## src/rtl/asym_width_fifo_ctrl.sv

```systemverilog
// Width-up-converting FIFO controller for a simple-dual-port asymmetric RAM: narrow writes, wide reads.
// Owns pointers, occupancy, flags, read-valid pipeline and sticky errors; the RAM datapath lives outside.
module asym_width_fifo_ctrl #(
    parameter int C_WR_WIDTH     = 16,
    parameter int C_RD_WIDTH     = 32,
    parameter int C_WR_DEPTH     = 1024,
    parameter int C_RD_LATENCY   = 1,
    parameter int C_AFULL_THRESH = 1000,
    localparam int RATIO    = C_RD_WIDTH / C_WR_WIDTH,
    localparam int RD_DEPTH = C_WR_DEPTH / RATIO,
    localparam int WA       = $clog2(C_WR_DEPTH),
    localparam int RA       = $clog2(RD_DEPTH)
) (
    input  logic          clk,
    input  logic          rst,
    input  logic          flush,
    input  logic          wr_req,
    output logic          wr_ready,
    output logic [WA-1:0] ram_wrAddr,
    output logic          ram_wren,
    input  logic          rd_req,
    output logic          rd_ready,
    output logic [RA-1:0] ram_rdAddr,
    output logic          ram_rden,
    output logic          rd_valid,
    output logic [15:0]   count,
    output logic          full,
    output logic          empty,
    output logic          almost_full,
    output logic          wr_overflow,
    output logic          rd_underflow
);
    localparam logic [15:0] DEPTH_W = 16'(C_WR_DEPTH);
    localparam logic [15:0] RATIO_W = 16'(RATIO);
    localparam logic [15:0] AFULL_W = 16'(C_AFULL_THRESH);

    logic [WA-1:0]           wr_ptr;
    logic [RA-1:0]           rd_ptr;
    logic [C_RD_LATENCY-1:0] vld_pipe;
    logic                    wr_acc;
    logic                    rd_acc;
    logic [15:0]             count_nxt;

    // Count (not pointer comparison) decides full/empty, so both pointers wrap freely.
    // A read needs RATIO narrow words present, so a half-filled wide slot is never read.
    assign wr_ready   = !full;
    assign rd_ready   = (count >= RATIO_W);
    assign wr_acc     = wr_req && !full && !flush;
    assign rd_acc     = rd_req && rd_ready && !flush;
    assign ram_wren   = wr_acc;
    assign ram_wrAddr = wr_ptr;
    assign ram_rden   = rd_acc;
    assign ram_rdAddr = rd_ptr;
    assign rd_valid   = vld_pipe[C_RD_LATENCY-1];

    always_comb begin
        count_nxt = count;
        case ({wr_acc, rd_acc})
            2'b11:   count_nxt = count + 16'd1 - RATIO_W;
            2'b10:   count_nxt = count + 16'd1;
            2'b01:   count_nxt = count - RATIO_W;
            default: count_nxt = count;
        endcase
    end

    always_ff @(posedge clk or posedge rst) begin
        if (rst) begin
            wr_ptr       <= '0;
            rd_ptr       <= '0;
            count        <= '0;
            full         <= 1'b0;
            empty        <= 1'b1;
            almost_full  <= 1'b0;
            vld_pipe     <= '0;
            wr_overflow  <= 1'b0;
            rd_underflow <= 1'b0;
        end else if (flush) begin
            wr_ptr       <= '0;
            rd_ptr       <= '0;
            count        <= '0;
            full         <= 1'b0;
            empty        <= 1'b1;
            almost_full  <= 1'b0;
            vld_pipe     <= '0;
            wr_overflow  <= 1'b0;
            rd_underflow <= 1'b0;
        end else begin
            if (wr_acc) wr_ptr <= wr_ptr + 1'b1;
            if (rd_acc) rd_ptr <= rd_ptr + 1'b1;
            count       <= count_nxt;
            full        <= (count_nxt == DEPTH_W);
            empty       <= (count_nxt == 16'd0);
            almost_full <= (count_nxt >= AFULL_W);
            vld_pipe[0] <= rd_acc;
            for (int i = 1; i < C_RD_LATENCY; i++) vld_pipe[i] <= vld_pipe[i-1];
            if (wr_req && full)      wr_overflow  <= 1'b1;
            if (rd_req && !rd_ready) rd_underflow <= 1'b1;
        end
    end
endmodule

```

## config.mk

```make
export PLATFORM = ihp-sg13g2
export DESIGN_NAME = asym_width_fifo_ctrl
export DESIGN_NICKNAME = d
export VERILOG_FILES = /design/src/rtl/asym_width_fifo_ctrl.sv
export SDC_FILE = /design/constraint.sdc
export NUM_CORES = 1
export LEC_CHECK = 0
export BUFFER_PORTS_ARGS = -buffer_cell sg13g2_buf_4
export CORE_ASPECT_RATIO = 1.2
export CORE_MARGIN = 35
export CORE_UTILIZATION = 58
export DETAILED_ROUTE_END_ITERATION = 12
export PLACE_DENSITY_LB_ADDON = 0.3
export SLEW_MARGIN = 20
export SYNTH_ARGS = -nofsm -noshare
export SYNTH_HDL_FRONTEND = slang
export SYNTH_SLANG_ARGS = --single-unit
```

## constraint.sdc

```tcl
create_clock -name clk -period 2 [get_ports clk]
set_input_delay 0.4 -clock clk [delete_from_list [all_inputs] [get_ports clk]]
set_output_delay 0.4 -clock clk [all_outputs]
set_load 0.05 [all_outputs]
```

### Word level (Yosys, flattened, before mapping)

Cells that the tools add are included.

* flip-flop bits (word level): 41
* logic and storage cells: 48
* output and inout port bits: 45
* input bits: 5

* multiplexer cells: 14
* magnitude comparators: 2
* equal/unequal tests: 4
* add/subtract/negate cells: 5
* reduce and logical (&&, ||, !) cells: 14

Operator list (number)
* case mux 16 bit (3 select lines): 1
* subtractor 16 x 2 -> 16 bit (second input constant): 2
* 2-to-1 mux 10 bit: 2
* 2-to-1 mux 9 bit: 2
* adder 16 x 1 -> 16 bit (second input constant): 1
* == test 16 x 11 -> 1 bit (second input constant): 1
* greater-or-equal comparator 16 x 10 -> 1 bit (second input constant): 1
* greater-or-equal comparator 16 x 2 -> 1 bit (second input constant): 1
* logical NOT 16 bit: 1
* 2-to-1 mux 16 bit: 1
* adder 10 x 1 -> 10 bit (second input constant): 1
* adder 9 x 1 -> 9 bit (second input constant): 1
* 2-to-1 mux 1 bit: 8
* nonzero test 2 bit: 4
* logical AND 1 bit: 6
* == test 2 bit (second input constant): 2
* logical NOT 1 bit: 3
* == test 2 x 1 -> 1 bit (second input constant): 1

### Longest topological paths before layout

Gate-level depths: netlist (run 1).

* depth after elaboration: 7
* mapped depth: 12
* mapped depth without buffers: 9

### Worst setup path before layout (run 1)

Ideal clock, no wire load.

* path type: reg2reg
* start: reg count[5]
* end: reg full
* clock period less this slack: 2.077 ns
* path buffers: 2
* cell stages (with the launch flop): 11
* arrival: 1.957 ns
* library setup time: 0.120 ns
* required time: 1.880 ns
* path slack: -0.077 ns
* cells stage by stage: dfrbpq_1 -> buf_1 -> nor4_1 -> and4_1 -> buf_8 -> nor2_1 -> a22oi_1 -> xnor2_1 -> nand4_1 -> nor3_1 -> and4_1

* word-level cells in the longest chain between the ends: 7
* elaborated cells on any way between the ends: 12

Ends and longest elaborated chain
* start, declared: RTL line 26 `output logic [15:0] count,`
* start signal, assigned: RTL line 90 `count <= count_nxt;`
* greater-or-equal comparator 16 x 2 -> 1 bit *: RTL line 47 `assign rd_ready = (count >= RATIO_W);`
* logical AND 1 bit * (2 in series): RTL line 49 `assign rd_acc = rd_req && rd_ready && !flush;`
* net ram_rden: RTL line 24 `output logic ram_rden,`
* == test 2 x 1 -> 1 bit / == test 2 bit (equally long branches): RTL line 58 `case ({wr_acc, rd_acc})`
* case mux 16 bit (3 select lines) *: RTL line 58
* == test 16 x 11 -> 1 bit *: RTL line 91 `full <= (count_nxt == DEPTH_W);`
* 2-to-1 mux 1 bit *: RTL line 77 `end else if (flush) begin`
* end signal, assigned: RTL line 91
* end, declared: RTL line 27 `output logic full,`

The timed path passes the listed nets; every way through them passes the cells marked *.
A chain may end at the register's enable or synchronous reset.

### Worst setup path in the final report (run 1)

* start: reg count[5]
* end: reg full

* word-level cells in the longest chain between the ends: 7
* elaborated cells on any way between the ends: 12

Ends and longest elaborated chain (RTL line)
* branches (longest 4 deep; another with adder 16 x 1 -> 16 bit)
* case mux 16 bit (3 select lines) *: 58
* == test 16 x 11 -> 1 bit *: 91
* 2-to-1 mux 1 bit *: 77

Mark *: on every way between the ends.

==> results of run 1 <==
power breakdown:
group | switching, mW | internal (mW) | total (mW)
combinational | 1.70 | 1.07 | 2.77
clock | 0.200 | 0.176 | 0.376
sequential | 0.110 | 1.34 | 1.45
sequential cells by signal, summed over array words and instances, names as in the netlist:
signal        flops
ram_rdAddr        9
wr_overflow       1
almost_full       1
full              1
empty             1
count            16
ram_wrAddr       10
rd_underflow      1
rd_valid          1
how the worst min path moves through the flow:
stage,depth (start not counted),startpoint,to
floorplan,2,rd_underflow$_DFFE_PP0P_,rd_underflow$_DFFE_PP0P_
global placement,2,wr_overflow$_DFFE_PP0P_,wr_overflow$_DFFE_PP0P_
detailed placement,2,wr_overflow$_DFFE_PP0P_,wr_overflow$_DFFE_PP0P_
CTS,2,wr_overflow$_DFFE_PP0P_,wr_overflow$_DFFE_PP0P_
global route,2,wr_overflow$_DFFE_PP0P_,wr_overflow$_DFFE_PP0P_
finish,2,wr_overflow$_DFFE_PP0P_,wr_overflow$_DFFE_PP0P_
worst min-delay path: cells and delay by family (launching register included):
family | cells | cell delay, ns
DFF | 1 | 0.19
AOI/OAI and AO/OA | 1 | 0.05
and+or+nand+nor | 1 | 0.03
Yosys cell counts:
cell type,count
nor2_1,54
dfrbpq_1,41
nand2_1,24
nand3_1,23
nand4_1,18
xor2_1,16
a21oi_1,15
nor3_1,14
xnor2_1,14
inv_1,13
and2_1,11
and4_1,11
o21ai_1,11
buf_1,9
nor2b_1,9
a22oi_1,7
and3_1,7
buf_2,7
nor4_1,7
nand3b_1,6
nor4_2,5
or4_1,5
nand2b_1,4
buf_8,3
mux2_1,3
or2_1,3
a21o_1,2
a221oi_1,2
nor3_2,2
a21oi_2,1
buf_4,1
inv_8,1
nand2_2,1
nor2_2,1
or3_1,1
timing repair:
| item | CTS | global route |
|---|---|---|
| setup buffers | 0 | 4 |
| setup endpoints to repair | 0 | 3 |
| gates resized for setup | 0 | 3 |
logic make-up after synthesis:
group                  count (synthesis)  synth area share
AND/OR/NAND/NOR                      206             0.385
flip-flops                            41             0.388
AO/OA/AOI/OAI                         38            0.0736
buffers and inverters                 34            0.0586
XOR/XNOR                              30            0.0842
multiplexers                           3            0.0105
routing by layer:
metal   GRT usage  share of wire
Metal5          0         0.0035
Metal4    0.00223          0.092
Metal3     0.0942           0.41
Metal2      0.161           0.50
layout by cell type (no fill, tap or decap), types with 6 or more instances in the layout:
master | Yosys | final
inv_1 | 13 | 20
nand3b_1 | 6 | 6
a22oi_1 | 7 | 7
buf_1 | 9 | 70
nor3_1 | 14 | 14
and2_1 | 11 | 11
nor4_1 | 7 | 7
xnor2_1 | 14 | 14
and3_1 | 7 | 7
nor2_1 | 54 | 53
dfrbpq_1 | 41 | 41
nand3_1 | 23 | 23
o21ai_1 | 11 | 11
a21oi_1 | 15 | 14
xor2_1 | 16 | 16
nand2_1 | 24 | 23
nor2b_1 | 9 | 9
and4_1 | 11 | 10
nand4_1 | 18 | 18
buf_4 | 1 | 58
per-stage QoR:
| stage | hold WS (ns) | util | area, µm² | TNS, ns | setup WS, ns |
|---|---|---|---|---|---|
| CTS | 0.300 | 0.752 | 6350 | 0 | 0.0444 |
| floorplan | 0.407 | - | 5180 | 0 | 0.101 |
| global placement | 0.281 | 0.732 | 6180 | 0 | 0.114 |
| finish | 0.295 | 0.758 | 6400 | 0 | 0.0867 |
| detailed placement | 0.288 | 0.732 | 6180 | 0 | 0.0442 |
| global route | 0.314 | 0.758 | 6400 | -0.0125 | -0.0125 |
layout make-up:
type                    count  area (µm²)  area share
clock inverters             7        38.1     0.00595
repair buffers            122        1260       0.197
multi-input cells         277        2880       0.449
inverters                  14        88.9      0.0139
flip-flops and latches     41        2010       0.314
clock buffers               9         131      0.0204
==> summary.txt, run 1 <==
Outcome
  – Status: completed

Worst setup path
  – Worst Path Required: 2.11 ns
  – CP endpoint: full$_DFF_PP0_
  – Worst EP arrival: around 2.0 ns
  – Worst reg2reg endpoint: full$_DFF_PP0_
  – Slowest CP cell: dfrbpq_1
  – Critical Path Max Stage Delay: 0.27 ns
  – FF-to-FF Start: count[5]$_DFF_PP0_
  – CP max FO: 6
  – Crit-path cells: buf_1 > nand4_1 > nor2_1 > a221oi_1 > o21ai_1 > and4_1 > nand4_1 > nor3_1 > and4_1
  – Crit Path Category: register to register
  – R2R Setup Slk: 0.09 ns
  – Worst Setup SP: count[5]$_DFF_PP0_
  – WP depth: 9
  – Critical path startpoint category: register
  – CP top delay family: simple AND/OR/NAND/NOR gates
  – Crit end category: register
  – CP Buf/Inv Count: 1
  – Reg2Reg Depth: 9

Routing
  – Post-DR vias/cell: 6.58
  – DRT Pass-1 Iters: 4
  – DR iter-0 viols: between 300 and 400
  – Wl on Metal2: around 6600 µm
  – Final WL: 13200 µm
  – Wire length per cell: 28.0 µm
  – Via count: slightly above 3000
  – Metal4 routed WL: 1220 µm
  – Antenna Violating Nets Remaining: 0
  – DR WL Metal3: 5350 µm
  – DRC: 0

Pwr
  – VDD IR max: 6970 µV
  – Pwr dens: about 720 nW/µm²
  – Total power draw: 4.59 mW
  – Leakage dissipation: roughly 170 nW

Logic synthesis
  – Seq/Total Area, Yosys: 0.388
  – Mapped Area: 5170 µm²
  – Mean post-synth cell area: approximately 15 µm²
  – Mapped Cells: between 300 and 400
  – Area contributors post-synth: dfrbpq_1 (39%), nor2_1 (7.6%), xor2_1 (4.5%)
  – Syn Nets: 357
  – Post-synth top area share: 0.388
  – Seq cells post-synth: 41
  – Unique masters post-synth: 35
  – Yosys warns: 1
  – Leading area contributor after synthesis: dfrbpq_1

STA
  – Max_slew headroom: 0.897
  – # setup viols final: 0
  – Hold Fails Final Rpt: 0
  – Final period util: 0.957
  – Slew @ Worst Pin: 0.258 ns
  – Crit path time final: approximately 1.9 ns
  – Max Clock Skew: just under 0.008 ns
  – F_max: 0.523 GHz
  – Max-slew violation count: 0
  – Max-fanout violation count: 0

Final layout
  – Final std cells w/o fill: 470
  – Fillers: between 300 and 400
  – Share of cells above drive strength 1: 0.162
  – N_diodes: 0
  – Layout area overhead: 23.8%
  – Fin nets: between 400 and 500

Die
  – Num rows: 26
  – Die Y: 173 µm
  – Starting Density: 0.613
  – # Taps: 0
  – Die Width: 156 µm
  – Io pins: 50
  – Die area: 27100 µm²
  – Core Region: 8440 µm²

GRT
  – Number of global-route vias before repair: approximately 2900
  – First-pass GRT wire length: just under 20000 µm
  – Total track usage: 0.0628
  – Largest net degree at the start of global routing: 9
  – Initial antenna violation count: 0
  – Grt total ovfl: 0

CTS
  – Num CTS Buffers: 9
  – H-tree depth: 3
  – Clock Tree Root: buf_4
  – Worst skew pair latency: 0.23 ns
  – CTS Sinks: 41
  – Clk slew on worst S/H paths: 0.05 ns
  – CTS Hold Buffers Added: 0
  – Clock Path Buffers: 2
  – CTS tree: done

Min path
  – Worst hold path class: register to register

Placement
  – Dpl cells: 450
  – Routability-driven placement congestion ratio: 0.501
  – Port bufs: 49
  – Detailed placement HPWL: between 10000 and 15000 µm

Run
  – Max Cap Viol: 0
Power figures use the tool's default switching activity.
==> inputs of run 2 (changes only) <==
--- a/config.mk
+++ b/config.mk
@@ -11,6 +11,7 @@
 export CORE_UTILIZATION = 58
 export DETAILED_ROUTE_END_ITERATION = 12
 export PLACE_DENSITY_LB_ADDON = 0.3
+export REMOVE_ABC_BUFFERS = 1
 export SLEW_MARGIN = 20
 export SYNTH_ARGS = -nofsm -noshare
 export SYNTH_HDL_FRONTEND = slang
==> run 2 against run 1 <==
First-iteration DRC count down 15%. Via count up 0.81%. Non-clock buffer count down 5. Global-route usage up 0.15 points. Sequential power about the same. Sequential share of layout area about the same. Sequential cell count unchanged. Final area down 0.11%. Largest power group unchanged. Critical path type unchanged. Total power down 0.31%.
==> summary.txt, run 2 (synthesized netlist as in run 1, its figures left out) <==
Pwr
  – Pwr dens: 716 nW/µm² (was 717 nW/µm²)
  – Total power draw: 4.58 mW (was 4.59 mW)
  – Leakage dissipation: 167 nW (was 165 nW)
  – VDD IR max: 10200 µV (was 6970 µV)

Placement
  – Dpl cells: 447 (was 450)
  – Place WS: 0.0403 ns (was 0.0442 ns)
  – Port bufs: 49 (unchanged)
  – Detailed placement HPWL: 10800 µm (was 10700 µm)
  – Routability-driven placement congestion ratio: 0.528 (was 0.501)

GRT
  – Total track usage: 0.0643 (was 0.0628)
  – First-pass GRT wire length: 20000 µm (was 19600 µm)
  – Number of global-route vias before repair: 2904 (was 2853)
  – Largest net degree at the start of global routing: 9 (unchanged)
  – Grt total ovfl: 0 (unchanged)
  – Initial antenna violation count: 0 (unchanged)

Worst setup path
  – Critical path startpoint category: register (unchanged)
  – Worst Setup SP: count[2]$_DFF_PP0_ (was count[5]$_DFF_PP0_)
  – CP endpoint: full$_DFF_PP0_ (unchanged)
  – CP max FO: 5 (was 6)
  – FF-to-FF Start: count[2]$_DFF_PP0_ (was count[5]$_DFF_PP0_)
  – Reg2Reg Depth: 10 (was 9)
  – Worst EP arrival: 2.00 ns (was 2.03 ns)
  – Worst Path Required: 2.12 ns (was 2.11 ns)
  – Crit end category: register (unchanged)
  – R2R Setup Slk: 0.12 ns (was 0.09 ns)
  – Crit Path Category: register to register (unchanged)
  – Worst reg2reg endpoint: full$_DFF_PP0_ (unchanged)

Min path
  – Hold path depth: 2 (unchanged)
  – Worst hold path class: register to register (unchanged)

CTS
  – Clock Path Buffers: 2 (unchanged)
  – Num CTS Buffers: 9 (unchanged)
  – H-tree depth: 3 (unchanged)
  – CTS tree: done (unchanged)
  – Worst skew pair latency: 0.23 ns (about the same)
  – Clk slew on worst S/H paths: 0.05 ns (about the same)
  – CTS Sinks: 41 (unchanged)
  – Clock Tree Root: buf_4 (unchanged)

Die
  – Die Y: 173 µm (unchanged)
  – Num rows: 26 (unchanged)
  – # Taps: 0 (unchanged)
  – Die area: 27100 µm² (unchanged)
  – Io pins: 50 (unchanged)
  – Starting Density: 0.613 (unchanged)
  – Die Width: 156 µm (unchanged)
  – Core Region: 8440 µm² (unchanged)

Final layout
  – Share of cells above drive strength 1: 0.176 (was 0.162)
  – Fin nets: 465 (was 470)
  – Commonest cells after routing, fill and taps aside: buf_4 (60), buf_1 (58), nor2_1 (54), dfrbpq_1 (41), nand2_1 (24) (was buf_1 (70), buf_4 (58), nor2_1 (53), dfrbpq_1 (41))
  – Final std cells w/o fill: 465 (was 470)
  – Most common cell after layout, fill and taps aside: buf_4 (was buf_1)
  – Fillers: 386 (was 392)
  – Top reg by flops: count (unchanged)
  – Largest register FFs: 16 (unchanged)
  – Layout area overhead: 23.6% (was 23.8%)
  – Area of the multi-input gates: 2880 µm² (about the same)
  – N_diodes: 0 (unchanged)
  – FF+latch area: 2010 µm² (unchanged)

Routing
  – DRC: 0 (unchanged)
  – DRT Pass-1 Iters: 5 (was 4)
  – Post-DR vias/cell: 6.71 (was 6.58)
  – Antenna Violating Nets Remaining: 0 (unchanged)
  – Final WL: 13400 µm (was 13200 µm)
  – Wire length per cell: 28.7 µm (was 28.0 µm)
  – DR iter-0 viols: 262 (was 307)
  – Via count: 3118 (was 3093)

STA
  – Hold Fails Final Rpt: 0 (unchanged)
  – Max Clock Skew: 0.00739 ns (was 0.00777 ns)
  – Slew @ Worst Pin: 0.297 ns (was 0.258 ns)
  – RSZ-0062 raised after global routing: no
  – Crit path time final: 1.88 ns (was 1.91 ns)
  – Final WS setup: 0.116 ns (was 0.0867 ns)
  – Final period util: 0.942 (was 0.957)
  – Max-fanout violation count: 0 (unchanged)
  – # setup viols final: 0 (unchanged)
  – Max-slew violation count: 0 (unchanged)
  – Max_slew headroom: 0.882 (was 0.897)
  – Fin Hold WS: 0.287 ns (was 0.295 ns)
  – F_max: 0.531 GHz (was 0.523 GHz)

Outcome
  – Status: completed (unchanged)

Run
  – Max Cap Viol: 0 (unchanged)
[run 2: how the worst min path moves through the flow]
stage                                        start                  endpoint  slack (ns)
after detailed placement   wr_overflow$_DFFE_PP0P_   wr_overflow$_DFFE_PP0P_        0.28
after CTS                  wr_overflow$_DFFE_PP0P_   wr_overflow$_DFFE_PP0P_        0.29
after global routing       wr_overflow$_DFFE_PP0P_   wr_overflow$_DFFE_PP0P_        0.30
final                      wr_overflow$_DFFE_PP0P_   wr_overflow$_DFFE_PP0P_        0.29
after floorplan           rd_underflow$_DFFE_PP0P_  rd_underflow$_DFFE_PP0P_        0.40
after global placement     wr_overflow$_DFFE_PP0P_   wr_overflow$_DFFE_PP0P_        0.28
[run 2: critical path, stage by stage, from the launching register on]
cell	delay (ns)
dfrbpq_1	0.22
nor4_2	0.23
buf_2	0.15
and4_1	0.21
nand3_1	0.13
mux2_1	0.17
nand4_1	0.16
nand3b_1	0.14
buf_4	0.10
nor4_2	0.09
and4_1	0.17
[run 2: timing repair]
action	CTS	global route
setup endpoints to repair	0	3
gates resized for setup	0	5
setup buffers	0	2
endpoints found under the hold margin	0	0
hold buffers	0	0
[run 2: metal layers]
metal   up-vias  global-route usage  wire [µm]
Metal5        -                   0         19
Metal4        4             0.00239       1140
Metal3      208              0.0994       5860
Metal2     1411               0.161       6340
Metal1     1495                   -          -
[run 2: final cells by class]
class                           instances  area share
Clock inverter                          7     0.00596
Sequential cell                        41       0.314
Multi-Input combinational cell        277       0.451
Inverter                               14      0.0139
Timing Repair Buffer                  117       0.195
Clock buffer                            9      0.0204
[run 2: report_power, final]
part	internal (mW)	total, mW	switching (mW)
logic	1.05	2.76	1.70
clock network	0.176	0.382	0.206
registers	1.34	1.44	0.102
[run 2: stage by stage]
step,setup TNS (ns),area [µm²],utilization
after global placement,0,6180,0.732
after global routing,0,6400,0.758
after floorplan,-1.39,4960,-
after CTS,0,6350,0.752
final,0,6400,0.758
after detailed placement,0,6180,0.732
==> inputs of run 3 (changes only) <==
--- a/config.mk
+++ b/config.mk
@@ -5,11 +5,11 @@
 export SDC_FILE = /design/constraint.sdc
 export NUM_CORES = 1
 export LEC_CHECK = 0
-export BUFFER_PORTS_ARGS = -buffer_cell sg13g2_buf_4
 export CORE_ASPECT_RATIO = 1.2
 export CORE_MARGIN = 35
-export CORE_UTILIZATION = 58
+export CORE_UTILIZATION = 60
 export DETAILED_ROUTE_END_ITERATION = 12
+export DONT_BUFFER_PORTS = 1
 export PLACE_DENSITY_LB_ADDON = 0.3
 export REMOVE_ABC_BUFFERS = 1
 export SLEW_MARGIN = 20
==> run 3 against run 2 <==
Core utilization shrank 8.1 points. Via count down 10%. Combinational power fell by 15%. Hold slack worse by 0.058 ns. Final area decreased by 12%. Register-to-register slack gained 0.02 ns. Clock power decreased by 3%. Global-route usage down 0.25 points. Sequential cell count is the same. Count of clock-buffer cells in the layout unchanged. Largest power group unchanged. Final cell count shrank 11%. Clock skew increased by 0.0028 ns.
==> summary.txt, run 3 (synthesized netlist as in run 1, its figures left out) <==
Outcome
  – Status: completed (unchanged)

GRT
  – Number of global-route vias before repair: 2719 (was 2904)
  – Grt total ovfl: 0 (unchanged)
  – First-pass GRT wire length: 18700 µm (was 20000 µm)
  – Largest net degree at the start of global routing: 44 (was 9)
  – Total track usage: 0.0618 (was 0.0643)
  – Initial antenna violation count: 0 (unchanged)

Placement
  – Routability-driven placement congestion ratio: 0.514 (was 0.528)
  – Port bufs: 0 (was 49)
  – Detailed placement HPWL: 9750 µm (was 10800 µm)
  – Place WS: 0.0545 ns (was 0.0403 ns)
  – Cell Area, Placed: 5410 µm² (was 6180 µm²)

STA
  – # setup viols final: 0 (unchanged)
  – F_max: 0.537 GHz (was 0.531 GHz)
  – Fin Hold WS: 0.229 ns (was 0.287 ns)
  – Hold Fails Final Rpt: 0 (unchanged)
  – Final period util: 0.931 (was 0.942)
  – Crit path time final: 1.86 ns (was 1.88 ns)
  – Max_slew headroom: 0.857 (was 0.882)
  – Max-slew violation count: 0 (unchanged)
  – Max-fanout violation count: 0 (unchanged)
  – Final WS setup: 0.137 ns (was 0.116 ns)
  – Slew @ Worst Pin: 0.359 ns (was 0.297 ns)
  – RSZ-0062 raised after global routing: no (unchanged)
  – Max Clock Skew: 0.0102 ns (was 0.00739 ns)

Die
  – Die area: 26600 µm² (was 27100 µm²)
  – Die Width: 155 µm (was 156 µm)
  – Die Y: 172 µm (was 173 µm)
  – Core Region: 8300 µm² (was 8440 µm²)
  – Starting Density: 0.623 (was 0.613)
  – Io pins: 50 (unchanged)
  – Num rows: 26 (unchanged)
  – # Taps: 0 (unchanged)

Min path
  – Worst hold path class: primary input to register (was register to register)

CTS
  – H-tree depth: 3 (unchanged)
  – Num CTS Buffers: 9 (unchanged)
  – Clock Tree Root: buf_4 (unchanged)
  – Worst skew pair latency: 0.23 ns (about the same)
  – Clk slew on worst S/H paths: 0.05 ns (about the same)
  – Clock Path Buffers: 2 (unchanged)
  – CTS Sinks: 41 (unchanged)
  – CTS tree: done (unchanged)

Routing
  – Post-DR vias/cell: 6.81 (was 6.71)
  – DR iter-0 viols: 242 (was 262)
  – DRC: 0 (unchanged)
  – Via count: 2804 (was 3118)
  – Wire length per cell: 29.3 µm (was 28.7 µm)
  – DRT Pass-1 Iters: 4 (was 5)
  – Final WL: 12100 µm (was 13400 µm)
  – Antenna Violating Nets Remaining: 0 (unchanged)

Final layout
  – N_diodes: 0 (unchanged)
  – Post-route cell area: 5620 µm² (was 6400 µm²)
  – Most common cell after layout, fill and taps aside: buf_1 (was buf_4)
  – Commonest cells after routing, fill and taps aside: buf_1 (60), nor2_1 (54), dfrbpq_1 (41), nand2_1 (24), nand3_1 (23) (was buf_4 (60), buf_1 (58), nor2_1 (54), dfrbpq_1 (41), nand2_1 (24))
  – Share of cells above drive strength 1: 0.0655 (was 0.176)
  – Largest register FFs: 16 (unchanged)
  – Fin nets: 412 (was 465)
  – Layout area overhead: 8.56% (was 23.6%)
  – Top reg by flops: count (unchanged)

Pwr
  – VDD IR max: 7880 µV (was 10200 µV)
  – Pwr dens: 752 nW/µm² (was 716 nW/µm²)
  – Leakage dissipation: 191 nW (was 167 nW)

Worst setup path
  – CP Buf/Inv Count: 1 (was 2)
  – Crit-path cells: nor4_2 > and4_2 > buf_1 > nor2_2 > o21ai_1 > xnor2_1 > nand3_1 > nor3_2 > and4_1 (was nor4_2 > buf_2 > and4_1 > nand3_1 > mux2_1 > nand4_1 > nand3b_1 > buf_4 > nor4_2 > and4_1)
  – CP top delay family: simple AND/OR/NAND/NOR gates (unchanged)
  – Crit end category: register (unchanged)
  – Worst Path Required: 2.10 ns (was 2.12 ns)
  – Crit Path Category: register to register (unchanged)
  – Slowest CP cell: and4_2 (was nor4_2)
  – Critical Path Max Stage Delay: 0.27 ns (was 0.23 ns)
  – Critical path startpoint category: register (unchanged)
  – Worst EP arrival: 1.97 ns (was 2.00 ns)
  – CP max FO: 7 (was 5)

Run
  – Max Cap Viol: 0 (unchanged)
[run 3: changes by cell type in the layout (fill, tap and decap cells not counted), sizes merged]
cell and change:
buf -53
[run 3: what timing repair did]
action / CTS / global route
setup buffers: 0 / 3
setup endpoints to repair: 0 / 2
hold buffers: 0 / 0
gates resized for setup: 0 / 4
[run 3: metrics by stage]
stage	setup TNS, ns	total power, mW	cells	util
3_5_place_dp	0	3.78	393	0.651
6_report	0	4.23	412	0.677
3_3_place_gp	0	3.76	393	0.651
2_1_floorplan	-1.39	3.13	332	-
5_1_grt	0	4.46	412	0.677
4_1_cts	0	4.16	409	0.672
[run 3: path summary, 6_finish.rpt]
kind                                      startpoint                        end  slack (ns)  cells past startpoint
hold / removal                                 flush   rd_underflow$_DFFE_PP0P_        0.23                      1
setup reg to reg                 count[12]$_DFF_PP0_             full$_DFF_PP0_        0.14                      9
max in group asynchronous                        rst  ram_rdAddr[6]$_DFFE_PP0P_        1.07                      3
setup / recovery                 count[12]$_DFF_PP0_             full$_DFF_PP0_        0.14                      9
hold reg to reg            ram_wrAddr[1]$_DFFE_PP0P_  ram_wrAddr[2]$_DFFE_PP0P_        0.43                      3
min in group asynchronous                        rst            empty$_DFF_PP1_        0.43                      1
[run 3: metal layers]
layer | vias up | routed length [µm] | track usage | part of all wire
Metal5 | - | 17 | 0 | 0.0014
Metal4 | 4 | 637 | 0 | 0.053
Metal3 | 108 | 5640 | 0.102 | 0.47
Metal2 | 1308 | 5780 | 0.151 | 0.48
Metal1 | 1384 | - | - | -
[run 3: final cells by class]
cell class	instances	area, µm²
clock buffer	9	131
inverter	14	88.9
sequential	41	2010
multi-input combinational	277	2880
clock inverter	7	38.1
fill	421	2690
timing repair buffer	64	472
[run 3: worst register-to-register path, delay by kind of cell, from the launching register on]
family	cells	stage delay, ns
buffers and inverters	1	0.14
XOR/XNOR	1	0.18
AO/OA/AOI/OAI	1	0.14
AND/OR/NAND/NOR	6	1.03
flip-flops	1	0.23
[run 3: report_power, final]
group          switching (mW)  internal, mW
Sequential              0.168          1.34
Clock                   0.196         0.176
Combinational            1.54         0.806
Total                    1.90          2.32
